==> src/rtl/tt3_sweep_driver.sv <==
// Sweeps {in1,in2,in3} through 000..111 and samples the gate output after a settle window.
// Assembles the measured truth-table word (row 000 -> bit 7) and compares it to a latched reference.
module tt3_sweep_driver #(
  parameter int unsigned SETTLE_CYCLES = 4,
  parameter int unsigned CNT_W         = 8
) (
  input  logic       clk,
  input  logic       rst_n,
  input  logic       start,
  input  logic       abort,
  input  logic [7:0] expected,
  input  logic       dut_out,
  output logic       in1,
  output logic       in2,
  output logic       in3,
  output logic       busy,
  output logic       done,
  output logic [7:0] tt_word,
  output logic       match
);

  if (SETTLE_CYCLES < 3) begin : g_bad_settle
    $error("SETTLE_CYCLES must be at least 3 to cover the 2-flop synchroniser");
  end
  if ((2 ** CNT_W) <= SETTLE_CYCLES) begin : g_bad_cnt_w
    $error("CNT_W too narrow for SETTLE_CYCLES");
  end

  localparam logic [CNT_W-1:0] CNT_LAST = CNT_W'(SETTLE_CYCLES - 1);

  typedef enum logic [1:0] {
    IDLE   = 2'd0,
    SETTLE = 2'd1,
    SAMPLE = 2'd2,
    DONE   = 2'd3
  } state_t;

  state_t           r_state;
  state_t           w_state_nxt;
  logic             r_sync1;
  logic             r_sync2;
  logic [2:0]       r_vec;
  logic [CNT_W-1:0] r_cnt;
  logic [7:0]       r_tt;
  logic [7:0]       r_exp;
  logic             r_match;
  logic [7:0]       w_tt_smp;
  logic             w_accept;

  assign w_accept = start && !abort;

  always_ff @(posedge clk or negedge rst_n) begin
    if (!rst_n) r_state <= IDLE;
    else        r_state <= w_state_nxt;
  end

  always_comb begin
    w_state_nxt = r_state;
    unique case (r_state)
      IDLE:    if (w_accept) w_state_nxt = SETTLE;
      SETTLE: begin
        if (abort)                 w_state_nxt = IDLE;
        else if (r_cnt == CNT_LAST) w_state_nxt = SAMPLE;
      end
      SAMPLE: begin
        if (abort)              w_state_nxt = IDLE;
        else if (r_vec == 3'd7) w_state_nxt = DONE;
        else                    w_state_nxt = SETTLE;
      end
      DONE:    w_state_nxt = IDLE;
      default: w_state_nxt = IDLE;
    endcase
  end

  // Word including the bit being sampled now, so match can be registered on DONE entry.
  always_comb begin
    w_tt_smp = r_tt;
    w_tt_smp[3'd7 - r_vec] = r_sync2;
  end

  always_ff @(posedge clk or negedge rst_n) begin
    if (!rst_n) begin
      r_sync1 <= 1'b0;
      r_sync2 <= 1'b0;
      r_vec   <= '0;
      r_cnt   <= '0;
      r_tt    <= '0;
      r_exp   <= '0;
      r_match <= 1'b0;
    end else begin
      r_sync1 <= dut_out;
      r_sync2 <= r_sync1;
      unique case (r_state)
        IDLE: begin
          if (w_accept) begin
            r_vec   <= '0;
            r_cnt   <= '0;
            r_tt    <= '0;
            r_match <= 1'b0;
            r_exp   <= expected;
          end
        end
        SETTLE: begin
          if (abort) begin
            r_vec   <= '0;
            r_match <= 1'b0;
          end else begin
            r_cnt <= r_cnt + 1'b1;
          end
        end
        SAMPLE: begin
          if (abort) begin
            r_vec   <= '0;
            r_match <= 1'b0;
          end else begin
            r_tt <= w_tt_smp;
            if (r_vec == 3'd7) begin
              r_vec   <= '0;
              r_match <= (w_tt_smp == r_exp);
            end else begin
              r_vec <= r_vec + 3'd1;
              r_cnt <= '0;
            end
          end
        end
        default: ;
      endcase
    end
  end

  assign {in1, in2, in3} = r_vec;
  assign busy            = (r_state == SETTLE) || (r_state == SAMPLE);
  assign done            = (r_state == DONE);
  assign tt_word         = r_tt;
  assign match           = r_match;

endmodule

==> config.mk <==
export PLATFORM = ihp-sg13g2
export DESIGN_NAME = tt3_sweep_driver
export DESIGN_NICKNAME = d
export VERILOG_FILES = /design/src/rtl/tt3_sweep_driver.sv
export SDC_FILE = /design/constraint.sdc
export NUM_CORES = 1
export LEC_CHECK = 0
export ABC_CLOCK_PERIOD_IN_PS = 2200
export BUFFER_PORTS_ARGS = -buffer_cell sg13g2_buf_2
export CAP_MARGIN = 5
export CORE_UTILIZATION = 35
export CTS_CLUSTER_DIAMETER = 80
export DETAILED_ROUTE_END_ITERATION = 7
export HOLD_SLACK_MARGIN = 0.12
export PLACE_DENSITY = 0.54
export SLEW_MARGIN = 5
export SYNTH_ARGS = -nofsm -noshare
export SYNTH_HDL_FRONTEND = slang
export SYNTH_SLANG_ARGS = --single-unit
==> constraint.sdc <==
create_clock -name clk -period 2.2 [get_ports clk]
set_clock_uncertainty 0.2 [all_clocks]
set_input_delay 0.22 -clock clk [delete_from_list [all_inputs] [get_ports clk]]
set_output_delay 0.22 -clock clk [all_outputs]
set_load 0.05 [all_outputs]
=== After elaboration in Yosys (flattened, before gate mapping) ===
Index checks and enable logic that the tools add are counted.

* Add/subtract/negate cells: 3
* Magnitude comparators: 2
* Equality and inequality tests: 13
* Multiplexer cells: 26
* Reduce and logical (&&, ||, !) cells: 13

{| class="wikitable"
|+ Operators by type and width
! kind !! count
|-
| 2-to-1 mux 8 bit || 5
|-
| case mux 8 bit (3 select lines) || 1
|-
| case mux 8 bit (2 select lines) || 1
|-
| 2-to-1 mux 3 bit || 4
|-
| 2-to-1 mux 2 bit || 5
|-
| inequality test 2 bit (second input constant) || 5
|-
| case mux 3 bit (3 select lines) || 1
|-
| adder 8 x 1 -> 8 bit (second input constant) || 1
|-
| bitwise mux 8 bit || 1
|-
| == test 8 x 2 -> 1 bit (second input constant) || 1
|-
| == test 8 bit || 1
|-
| case mux 2 bit (4 select lines) || 1
|-
| inequality test 3 bit (second input constant) || 2
|-
| AND reduction 3 bit || 2
|-
| 2-to-1 mux 1 bit || 5
|-
| AND reduction 5 bit || 1
|-
| == test 2 bit (second input constant) || 2
|-
| < comparator 3 x 4 -> 1 bit (second input constant) || 1
|-
| AND reduction 2 bit || 2
|-
| AND reduction 4 bit || 1
|-
| adder 3 x 1 -> 3 bit (second input constant) || 1
|-
| demux 1 bit (select 3 bit) || 1
|-
| == test 3 bit (second input constant) || 1
|-
| greater-or-equal comparator 3 x 1 -> 1 bit (second input constant) || 1
|-
| 9 further kinds || 10
|}

* Bits in registers: 32
* Input bits: 13
* Output and inout port bits: 14
* Logic and storage cells: 65

=== Logic depth before layout (Yosys ltp) ===
Gate-level depths: netlist (run 1).

* Depth in word-level cells: 10
* Mapped depth: 8
* Gate-level depth less buffers: 5

=== Worst setup path after synthesis (run 1) ===
Ideal clock, no wire load.

* Path type: register to register
* From: reg r_vec[1]
* To: reg r_match (netlist: match)
* Setup time: 117 ps
* Arrival: 1114 ps
* Slack: 769 ps
* Stages on the path, launching flop included: 7
* Buffers on the path: 1
* Period minus slack after synthesis: 1431 ps
* Cells stage by stage: dfrbpq_1 -> buf_8 -> nand3_1 -> or4_1 -> nor3_2 -> and4_1 -> a21o_1

* Word-level cells in the longest chain between the ends: 10

{| class="wikitable"
|+ Ends and longest elaborated chain
! what !! line !! text
|-
| start, declared || 42 || <nowiki>logic [2:0] r_vec;</nowiki>
|-
| start signal, assigned || 121 || <nowiki>r_vec <= r_vec + 3'd1;</nowiki>
|-
| subtractor 3 bit || 78 || <nowiki>w_tt_smp[3'd7 - r_vec] = r_sync2;</nowiki>
|-
| < comparator 3 x 4 -> 1 bit (not written as such) or greater-or-equal comparator 3 x 1 -> 1 bit (tied branches) || 78 ||
|-
| logical AND 1 bit (not written as such) || 78 ||
|-
| 2-to-1 mux 1 bit (not written as such) || 78 ||
|-
| demux 1 bit (select 3 bit) || 78 ||
|-
| bitwise mux 8 bit || 78 ||
|-
| == test 8 bit || 119 || <nowiki>r_match <= (w_tt_smp == r_exp);</nowiki>
|-
| 2-to-1 mux 1 bit || 117 || <nowiki>if (r_vec == 3'd7) begin</nowiki>
|-
| 2-to-1 mux 1 bit || 112 || <nowiki>if (abort) begin</nowiki>
|-
| case mux 1 bit (3 select lines) || 93 || <nowiki>unique case (r_state)</nowiki>
|-
| end signal, assigned || 119 ||
|-
| end, declared || 46 || <nowiki>logic r_match;</nowiki>
|}

Several ways; a longest one is shown, not always the timed one. The select of a mux whose other input is x is not followed.
A chain may end at the register's enable or synchronous reset.

=== Worst setup path after layout (run 1) ===
* From: in abort
* To: reg r_cnt[4]

* Word-level cells in the longest chain between the ends: 4

{| class="wikitable"
|+ Ends and longest elaborated chain
! what !! line !! text
|-
| start, declared || 10 || <nowiki>input logic abort,</nowiki>
|-
| logical NOT 1 bit || 50 || <nowiki>assign w_accept = start && !abort;</nowiki>
|-
| logical AND 1 bit || 50 ||
|-
| inequality test 2 bit (no line) || n/a ||
|-
| AND reduction 5 bit (no line) * || n/a ||
|-
| end signal, assigned || 108 || <nowiki>r_cnt <= r_cnt + 1'b1;</nowiki>
|-
| end, declared || 43 || <nowiki>logic [CNT_W-1:0] r_cnt;</nowiki>
|}

Every way passes the cells marked *; elsewhere a longest branch is shown, timed or not.

==> results.md, run 1 <==
- CP Class: input pin to register
- Psw: 0.456 mW
- Cell family with most CP delay: buffers and inverters
- Min cycle time layout: 1.78 ns
- R2R Setup Slk: 0.46 ns
- Switch share: 0.260
- Final Hold Fails: 0
- Root Driver: buf_4
- Register area share after synthesis: 0.458
- Die Span X: 134 um
- # setup viols final: 0
- Initial Util: 0.368
- Syn Nets: 222
- Largest net degree at the start of global routing: 9
- Num CTS Buffers: 9
- CTS H-tree depth: 3
- Number of top-level pins: 27
- Final net count: around 280
- Gr usage total: 0.0550
- Outcome: complete, no violations
- Rows: 25
- FF-to-FF Start: r_state[1]$_DFFE_PN0P_
- Fraction of layout cells with a size suffix above 1: 0.152
- Die H: between 100 and 150 um
- Area delta synth->final: 16.5%
- Final period util: 0.809
- Synthesized flop and latch total: 32
- Clock network fraction of total power: 0.162
- CTS tree: built
- Count of different cell masters after synthesis: 31
- Max-slew headroom: 0.902
- Number of setup buffers added after CTS: 0
- Yosys Warn Count: 1
- Commonest non-fill, non-tap cell in the layout: o21ai_1
- Maximum clock insertion buffer count: 2
- Lkg Pwr: roughly 350 nW
- Pre-antenna DRT Iters: 4
- Worst Hold Class: register to register
- Max Slew Vio Count: 0
- Final Util: 0.429
- Die area: 17900 um^2
- Post-Syn Instances: 209
- Synth area leader: dfrbpq_1
- CP startpoint kind: input pin
- Routed len/inst: around 24 um
- Max Cap Violations: 0
- Vias in the first global route: 1737
- Initial antenna violation count: 0
- Pwr/cell area: 440 nW/um^2
- DR vias: 1596
- Combinational share of power: 0.249
- First-pass GRT wire length: 10.7 mm
- Worst-case reg-to-reg path depth: 8
- VDD IR max: around 3.5 mV
- Post-Route Setup TNS: 0 ns
- Clock net sink count: 32
- Critical-path top delay cell: dlygate4sd3_1
- DRT antenna net count: 0
- Diode count: 0
- Hpwl dp: roughly 4.7 mm
- Synthesized area per cell: about 16 um^2
- WL final: 6.43 mm
- Critical R2R Capture: r_cnt[4]$_DFFE_PN0P_
- Commonest non-fill, non-tap cells in the layout: 37 x o21ai_1, 32 x dfrbpq_1, 26 x buf_2, 17 x dlygate4sd3_1
- CP required: 2.11 ns
- Top post-synthesis cells by area: dfrbpq_1 46%, o21ai_1 9.8%, mux2_1 5.3%
- Placer Congestion: 0.471
- Power Internal: 1.30 mW
- Ys flop type: dfrbpq_1
- Well tap count: 0
- Min-delay src: r_cnt[6]$_DFFE_PN0P_
- 1st-iter DRT viols: ~120
- Hold depth: 2
- Yosys top cell area share: 0.458
- Flop pwr share: 0.589
- Biggest cell delay along the critical path: 0.38 ns
- Worst-Margin Slew: 0.246 ns
- Drt drc: 0
- Vias/cell: 6.05
- Hold Path Sink: r_cnt[6]$_DFFE_PN0P_
- Crit path cell chain: dlygate4sd3_1 > buf_2 > buf_1 > or2_1 > buf_1 > o21ai_1 > o21ai_1 > dlygate4sd3_1
- Synth Cell Area: 3420 um^2
- Core area: ~9300 um^2
- Fmax: 0.562 GHz
- Worst-path maximum fanout: 7
- Unrepaired setup endpoints after global routing: no
- Clock slew seen by the registers of the worst setup and hold paths: 0.04 ns
- Worst path buffer plus inverter count: 5
- Port Buffers: 26
- Congestion Overflow GR: 0
- Crit path DAT: 1.69 ns
- Max-fanout violation count: 0
- Clock Latency Late Sink: roughly 0.23 ns
- Worst setup EP type: register
## stage by stage
| step | total power [mW] | std cells | hold WS, ns | setup slack, ns | instance area, um^2 |
|---|---|---|---|---|---|
| 2_1_floorplan | 1.38 | 209 | -0.0164 | 0.769 | 3420 |
| 3_3_place_gp | 1.47 | 238 | -0.0139 | 0.730 | 3580 |
| 3_5_place_dp | 1.47 | 238 | -0.0158 | 0.705 | 3580 |
| 4_1_cts | 1.77 | 264 | 0.123 | 0.453 | 3990 |
| 5_1_grt | 1.85 | 264 | 0.140 | 0.331 | 3990 |
| 6_report | 1.75 | 264 | 0.121 | 0.421 | 3990 |
## worst min-delay path: cells and delay by family (launching register included)
kind / cells / cell delay (ns)
AO/OA/AOI/OAI: 2 / 0.09
flip-flops: 1 / 0.19
## cells by family after synthesis
| family | share of synthesized area |
|---|---|
| muxes | 0.0530 |
| buffers and inverters | 0.0641 |
| DFF | 0.458 |
| AOI/OAI and AO/OA | 0.159 |
| xor gates and xnor gates | 0.0212 |
| and+or+nand+nor | 0.244 |
## power groups by stage
stage	logic, mW	clock network [mW]	registers, mW
3_5_place_dp	0.426	0	1.04
2_1_floorplan	0.346	0	1.04
4_1_cts	0.439	0.294	1.04
5_1_grt	0.485	0.318	1.05
6_report	0.437	0.284	1.03
3_3_place_gp	0.426	0	1.04
## cells in the mapped netlist, types with 7 or more instances
library cell,count
and2_1,9
nand3_1,9
nand2_1,13
nor3_1,7
mux2_1,10
o21ai_1,37
inv_1,7
dfrbpq_1,32
a21o_1,7
nand2b_1,14
nor2_1,12
## repair_timing
action | in CTS | in global routing
endpoints found under the hold margin | 23 | 0
hold buffers | 17 | 0
gates resized for setup | 0 | 0
## sequential cells by signal, indices dropped and copies added, names as in the netlist
register,flops
match,1
r_sync1,1
r_state,2
r_cnt,8
r_sync2,1
tt_word,8
r_exp,8
r_vec,3
## routing by layer
| metal | up-vias | global-route usage | wire length [um] |
|---|---|---|---|
| Metal5 | - | 0 | 0 |
| Metal4 | 0 | 0 | 75 |
| Metal3 | 12 | 0.0927 | 3120 |
| Metal2 | 712 | 0.131 | 3240 |
| Metal1 | 872 | - | - |
## how the worst max path moves through the flow
stage                                       from                    to  cells after the start
after global placement      r_vec[1]$_DFFE_PN0P_     match$_DFFE_PN0P_                      7
final                                      abort  r_cnt[4]$_DFFE_PN0P_                      8
after global routing      r_state[1]$_DFFE_PN0P_  r_cnt[4]$_DFFE_PN0P_                      8
after detailed placement    r_vec[1]$_DFFE_PN0P_     match$_DFFE_PN0P_                      7
after floorplan             r_vec[1]$_DFFE_PN0P_     match$_DFFE_PN0P_                      6
after CTS                                  abort  r_cnt[4]$_DFFE_PN0P_                      8
## cell type report
type	instances	area, um^2
fillers	579	5310
multi-input cells	159	1640
flip-flops and latches	32	1570
repair buffers	57	615
clock buffers	9	131
inverters	7	38.1
(Power assumes the default switching activity.)
==> run 2, diff against run 1 <==
Settings changed: ABC_CLOCK_PERIOD_IN_PS 2200 to 1800.
Clock period 2.2 ns to 1.8 ns, I/O delays scaled along.
==> run 2 against run 1 <==
Clock power up 23%. First-iteration DRC count down 8.7%. Final area down 0.82%. Sequential power up 22%. Die area unchanged. Critical path depth down 1. Via count up 2.2%. Clock-buffer cell count unchanged. Sequential share of layout area up 0.32 points. Global-route usage down 0.057 points. Highest routed layer unchanged.
==> results.md, run 2 (synthesis gave the netlist of run 1 again) <==
- Initial Util: 0.368 (unchanged)
- Critical-path top delay cell: dlygate4sd3_1 (unchanged)
- Clock network fraction of total power: 0.163 (was 0.162)
- Final net count: 278 (was 279)
- Diode count: 0 (unchanged)
- Pre-antenna DRT Iters: 4 (unchanged)
- Placer Congestion: 0.472 (was 0.471)
- Die Span X: 134 um (unchanged)
- WL final: 6.48 mm (was 6.43 mm)
- Root Driver: buf_4 (unchanged)
- Number of setup buffers added after CTS: 0 (unchanged)
- Initial antenna violation count: 0 (unchanged)
- Clock slew seen by the registers of the worst setup and hold paths: 0.04 ns (about the same)
- Port Buffers: 26 (unchanged)
- Vias in the first global route: 1737 (unchanged)
- Clock Latency Late Sink: 0.23 ns (about the same)
- Core area: 9300 um^2 (unchanged)
- DR vias: 1631 (was 1596)
- Drt drc: 0 (unchanged)
- Post_cts resized: 0 (unchanged)
- Gr usage total: 0.0544 (was 0.0550)
- Worst Hold Class: register to register (unchanged)
- Pwr/cell area: 542 nW/um^2 (was 440 nW/um^2)
- # setup viols final: 0 (unchanged)
- Rows: 25 (unchanged)
- Switch share: 0.259 (was 0.260)
- Biggest cell delay along the critical path: 0.36 ns (was 0.38 ns)
- Crit path DAT: 1.40 ns (was 1.69 ns)
- Psw: 0.556 mW (was 0.456 mW)
- DRT antenna net count: 0 (unchanged)
- Vias/cell: 6.20 (was 6.05)
- Max-fanout violation count: 0 (unchanged)
- Num CTS Buffers: 9 (unchanged)
- Fmax: 0.666 GHz
- Fill cells: 587 (was 579)
- CP Class: input pin to register (unchanged)
- Commonest non-fill, non-tap cell in the layout: o21ai_1 (unchanged)
- Clock net sink count: 32 (unchanged)
- Max Cap Violations: 0 (unchanged)
- Largest net degree at the start of global routing: 9 (unchanged)
- Outcome: complete, no violations (unchanged)
- Die area: 17900 um^2 (unchanged)
- Crit path cell chain: dlygate4sd3_1 > buf_2 > nand2b_1 > nand2b_1 > and2_1 > o21ai_1 > o21ai_1 (was dlygate4sd3_1 > buf_2 > buf_1 > or2_1 > buf_1 > o21ai_1 > o21ai_1 > dlygate4sd3_1)
- Well tap count: 0 (unchanged)
- Worst setup EP type: register (unchanged)
- Max-slew headroom: 0.901 (was 0.902)
- Final period util: 0.835
- Worst-path maximum fanout: 8 (was 7)
- Post-Route Setup TNS: 0 ns (unchanged)
- Number of top-level pins: 27 (unchanged)
- CP required: 1.70 ns (was 2.11 ns)
- Lkg Pwr: 353 nW (was 351 nW)
- Hpwl dp: 4.84 mm (was 4.74 mm)
- Min cycle time layout: 1.50 ns
- Die H: 134 um (unchanged)
- Maximum clock insertion buffer count: 2 (unchanged)
- Routed len/inst: 24.6 um (was 24.4 um)
- CTS tree: built (unchanged)
- R2R Setup Slk: 0.38 ns (was 0.46 ns)
- CP startpoint kind: input pin (unchanged)
- First-pass GRT wire length: 10.6 mm (was 10.7 mm)
- Final Hold Fails: 0 (unchanged)
- Flop pwr share: 0.589 (about the same)
- Combinational share of power: 0.248 (was 0.249)
- Area delta synth->final: 15.5% (was 16.5%)
- Final Util: 0.425 (was 0.429)
- Commonest non-fill, non-tap cells in the layout: 37 x o21ai_1, 32 x dfrbpq_1, 27 x buf_2, 15 x buf_1 (was 37 x o21ai_1, 32 x dfrbpq_1, 26 x buf_2, 17 x dlygate4sd3_1)
- Worst-Margin Slew: 0.249 ns (was 0.246 ns)
- CTS H-tree depth: 3 (unchanged)
- VDD IR max: 2.26 mV (was 3.47 mV)
- 1st-iter DRT viols: 105 (was 115)
- Power Internal: 1.59 mW (was 1.30 mW)
- Fraction of layout cells with a size suffix above 1: 0.156 (was 0.152)
- Unrepaired setup endpoints after global routing: no (unchanged)
- Congestion Overflow GR: 0 (unchanged)
- Max Slew Vio Count: 0 (unchanged)
## run 2: final timing paths
| path | from | to | cells past startpoint |
|---|---|---|---|
| worst max-delay path | abort | tt_word[3]$_DFFE_PN0P_ | 7 |
| worst min-delay path | r_cnt[4]$_DFFE_PN0P_ | r_cnt[4]$_DFFE_PN0P_ | 1 |
| worst max register to register | r_vec[2]$_DFFE_PN0P_ | match$_DFFE_PN0P_ | 6 |
| worst min register to register | r_cnt[4]$_DFFE_PN0P_ | r_cnt[4]$_DFFE_PN0P_ | 1 |
| max in group asynchronous | rst_n | r_cnt[5]$_DFFE_PN0P_ | 3 |
| min in group asynchronous | rst_n | r_sync2$_DFF_PN0_ | 2 |
## run 2: layout make-up
cell class / instances / area, um^2 / share of cell area
flip-flops and latches: 32 / 1570 / 0.396
clock buffers: 9 / 131 / 0.0330
inverters: 7 / 38.1 / 0.00963
multi-input cells: 159 / 1640 / 0.414
repair buffers: 56 / 582 / 0.147
## run 2: power by group through the flow
stage	registers [mW]	logic (mW)	clock network [mW]
detailed placement	1.28	0.517	0
CTS	1.27	0.535	0.359
finish	1.26	0.532	0.350
global route	1.28	0.588	0.390
global placement	1.28	0.519	0
floorplan	1.27	0.422	0
## run 2: routing by layer
layer	track usage	up-vias	routed length (um)
Metal1	-	871	-
Metal3	0.0907	23	3110
Metal2	0.131	737	3240
Metal5	0	-	0
Metal4	0	0	118
## run 2: worst max-delay path: cells and delay by family
family	cells	cell delay [ns]
AO/OA/AOI/OAI	2	0.20
AND/OR/NAND/NOR	3	0.55
buffers and inverters	2	0.45
## run 2: repair_timing
| action | CTS | global route |
|---|---|---|
| setup endpoints to repair | 0 | 0 |
| hold buffers | 14 | 0 |
| hold endpoints to repair | 19 | 0 |
## run 2: per-stage QoR
step	cells	area (um^2)	power [mW]	hold slack [ns]	setup slack, ns
finish	263	3960	2.14	0.117	0.298
global route	263	3960	2.26	0.136	0.208
CTS	263	3960	2.16	0.121	0.290
detailed placement	240	3600	1.79	-0.0147	0.408
global placement	240	3600	1.80	-0.0151	0.417
floorplan	209	3420	1.69	-0.0164	0.369
==> run 3, diff against run 2 <==
Settings changed: ABC_CLOCK_PERIOD_IN_PS 1800 to 1400.
Clock period 1.8 ns to 1.4 ns, I/O delays scaled along.
==> run 3 against run 2 <==
Non-clock buffer count rose by 16. Cell count rose by 8.7%. Highest routed layer unchanged. Largest power group unchanged. Final area rose by 6.3%. Critical path type unchanged. Largest cell class unchanged. Combinational power rose by 40%.
==> results.md, run 3 (synthesis gave the netlist of run 1 again) <==
- DRT antenna net count: 0 (unchanged)
- Unrepaired setup endpoints after global routing: no (unchanged)
- Uppermost layer routed: Metal4 (unchanged)
- Critical-path top delay cell: dlygate4sd3_1 (unchanged)
- Max Slew Vio Count: 0 (unchanged)
- Area delta synth->final: 22.8% (was 15.5%)
- DR vias: 1678 (was 1631)
- WL final: 6.82 mm (was 6.48 mm)
- CP Class: input pin to register (unchanged)
- Clock slew seen by the registers of the worst setup and hold paths: 0.04 ns (about the same)
- Commonest non-fill, non-tap cell in the layout: o21ai_1 (unchanged)
- Crit path cell chain: dlygate4sd3_1 > buf_4 > buf_4 > or4_1 > nor3_2 > and4_1 > a21o_1 (was dlygate4sd3_1 > buf_2 > nand2b_1 > nand2b_1 > and2_1 > o21ai_1 > o21ai_1)
- Root Driver: buf_4 (unchanged)
- Metal2 WL: 3.47 mm (was 3.24 mm)
- Fmax: 0.743 GHz
- Min cycle time layout: 1.35 ns
- Min-delay src: tt_word[2]$_DFFE_PN0P_ (was r_cnt[4]$_DFFE_PN0P_)
- Largest net degree at the start of global routing: 9 (unchanged)
- Commonest non-fill, non-tap cells in the layout: 37 x o21ai_1, 30 x buf_2, 29 x dfrbpq_1, 28 x buf_1, 15 x dlygate4sd3_1 (was 37 x o21ai_1, 32 x dfrbpq_1, 27 x buf_2, 15 x buf_1)
- Max-slew headroom: 0.904 (was 0.901)
- Maximum clock insertion buffer count: 2 (unchanged)
- Post-Route Setup TNS: 0 ns (unchanged)
- 1st-iter DRT viols: 71 (was 105)
- Hold_ws: 0.121 ns (was 0.117 ns)
- Worst path buffer plus inverter count: 3 (was 2)
- Final Hold Fails: 0 (unchanged)
- Fill cells: 582 (was 587)
- Most frequent CP cell: buf_4
- First-pass GRT wire length: 11.0 mm (was 10.6 mm)
- Clock Latency Late Sink: 0.22 ns (was 0.23 ns)
- Pwr/cell area: 685 nW/um^2 (was 542 nW/um^2)
- Well tap count: 0 (unchanged)
- Vias/cell: 5.87 (was 6.20)
- Pre-antenna DRT Iters: 4 (unchanged)
- Max-fanout violation count: 0 (unchanged)
- Diode count: 0 (unchanged)
- Initial antenna violation count: 0 (unchanged)
- Congestion Overflow GR: 0 (unchanged)
- Worst-path maximum fanout: 7 (was 8)
- Fraction of layout cells with a size suffix above 1: 0.196 (was 0.156)
- Gr usage total: 0.0558 (was 0.0544)
- CP startpoint kind: input pin (unchanged)
- Hpwl dp: 5.13 mm (was 4.84 mm)
- Worst Hold Class: register to register (unchanged)
- FF-to-FF Start: r_vec[0]$_DFFE_PN0P_ (was r_vec[2]$_DFFE_PN0P_)
- Critical Path Start: abort (unchanged)
- Outcome: complete, no violations (unchanged)
- Cell family with most CP delay: buffers and inverters (was simple AND/OR/NAND/NOR gates)
- Core area: 9300 um^2 (unchanged)
- Die area: 17900 um^2 (unchanged)
- Lkg Pwr: 340 nW (was 353 nW)
- Routed length on Metal3: 3.26 mm (was 3.11 mm)
- Max Cap Violations: 0 (unchanged)
- Num CTS Buffers: 9 (unchanged)
- Number of top-level pins: 27 (unchanged)
- Final period util: 0.962
- Initial Util: 0.368 (unchanged)
- # setup viols final: 0 (unchanged)
- WL Metal4: 78 um (was 118 um)
- Biggest cell delay along the critical path: 0.36 ns (about the same)
- Final Power: 2.88 mW (was 2.14 mW)
- Die Span X: 134 um (unchanged)
- Worst-Margin Slew: 0.240 ns (was 0.249 ns)
- Crit path DAT: 1.25 ns (was 1.40 ns)
- Placer Congestion: 0.465 (was 0.472)
- CP required: 1.30 ns (was 1.70 ns)
- Clock net sink count: 32 (unchanged)
- Die H: 134 um (unchanged)
- Routed len/inst: 23.8 um (was 24.6 um)
- VDD IR max: 4.95 mV (was 2.26 mV)
- Port Buffers: 26 (unchanged)
- CTS tree: built (unchanged)
- Vias in the first global route: 1819 (was 1737)
- CTS H-tree depth: 3 (unchanged)
- Rows: 25 (unchanged)
- Worst setup EP type: register (unchanged)
- Final net count: 294 (was 278)
- Drt drc: 0 (unchanged)
-- run 3: changes by cell type in the layout (fill, tap and decap cells not counted), sizes merged --
cell and delta:
buf +22, dlygate4sd3 +1
-- run 3: cell type report --
| cell class | count | area, um^2 | area share |
|---|---|---|---|
| Multi-Input combinational cell | 159 | 1650 | 0.392 |
| Sequential cell | 32 | 1570 | 0.374 |
| Timing Repair Buffer | 72 | 766 | 0.182 |
| Clock buffer | 16 | 181 | 0.0431 |
| Inverter | 7 | 38.1 | 0.00906 |
-- run 3: final timing paths --
kind                                     endpoint  slack (ns)  cells after the start
min in group asynchronous    r_cnt[6]$_DFFE_PN0P_        0.32                      2
hold reg to reg            tt_word[2]$_DFFE_PN0P_        0.12                      2
max in group asynchronous    r_vec[2]$_DFFE_PN0P_        0.36                      4
setup reg to reg                match$_DFFE_PN0P_        0.08                      6
hold / removal             tt_word[2]$_DFFE_PN0P_        0.12                      2
setup / recovery                match$_DFFE_PN0P_        0.05                      7
-- run 3: worst reg2reg max path: stages (launching register included) --
cell and delay [ns]:
dfrbpq_2 0.23, buf_4 0.13, nand2b_2 0.11, o21ai_1 0.08
a221oi_1 0.17, and4_1 0.19, a21o_1 0.10
-- run 3: metal layers --
metal   global-route usage  up-vias
Metal4                   0        0
Metal1                   -      909
Metal5                   0        -
Metal2               0.130      757
Metal3              0.0969       12
-- run 3: power by group --
part	total, mW	switching [mW]	internal, mW
clock network	0.513	0.222	0.291
registers	1.62	0.131	1.49
logic	0.744	0.392	0.352
total	2.88	0.745	2.14
-- run 3: stage by stage --
| stage | util | setup WS [ns] | instance area (um^2) | cells |
|---|---|---|---|---|
| floorplan | - | 0.0565 | 3430 | 209 |
| global placement | 0.402 | 0.0523 | 3740 | 255 |
| detailed placement | 0.402 | 0.0236 | 3740 | 255 |
| CTS | 0.448 | 0.00650 | 4170 | 286 |
| global route | 0.452 | 0.0180 | 4210 | 286 |
| finish | 0.452 | 0.0533 | 4210 | 286 |
-- run 3: repair_timing --
action | 4_1_cts | 5_1_grt
endpoints found under the setup margin | 0 | 8
gates resized for setup | 0 | 10
setup buffers | 0 | 0
hold buffers | 15 | 0
hold endpoints to repair | 29 | 0
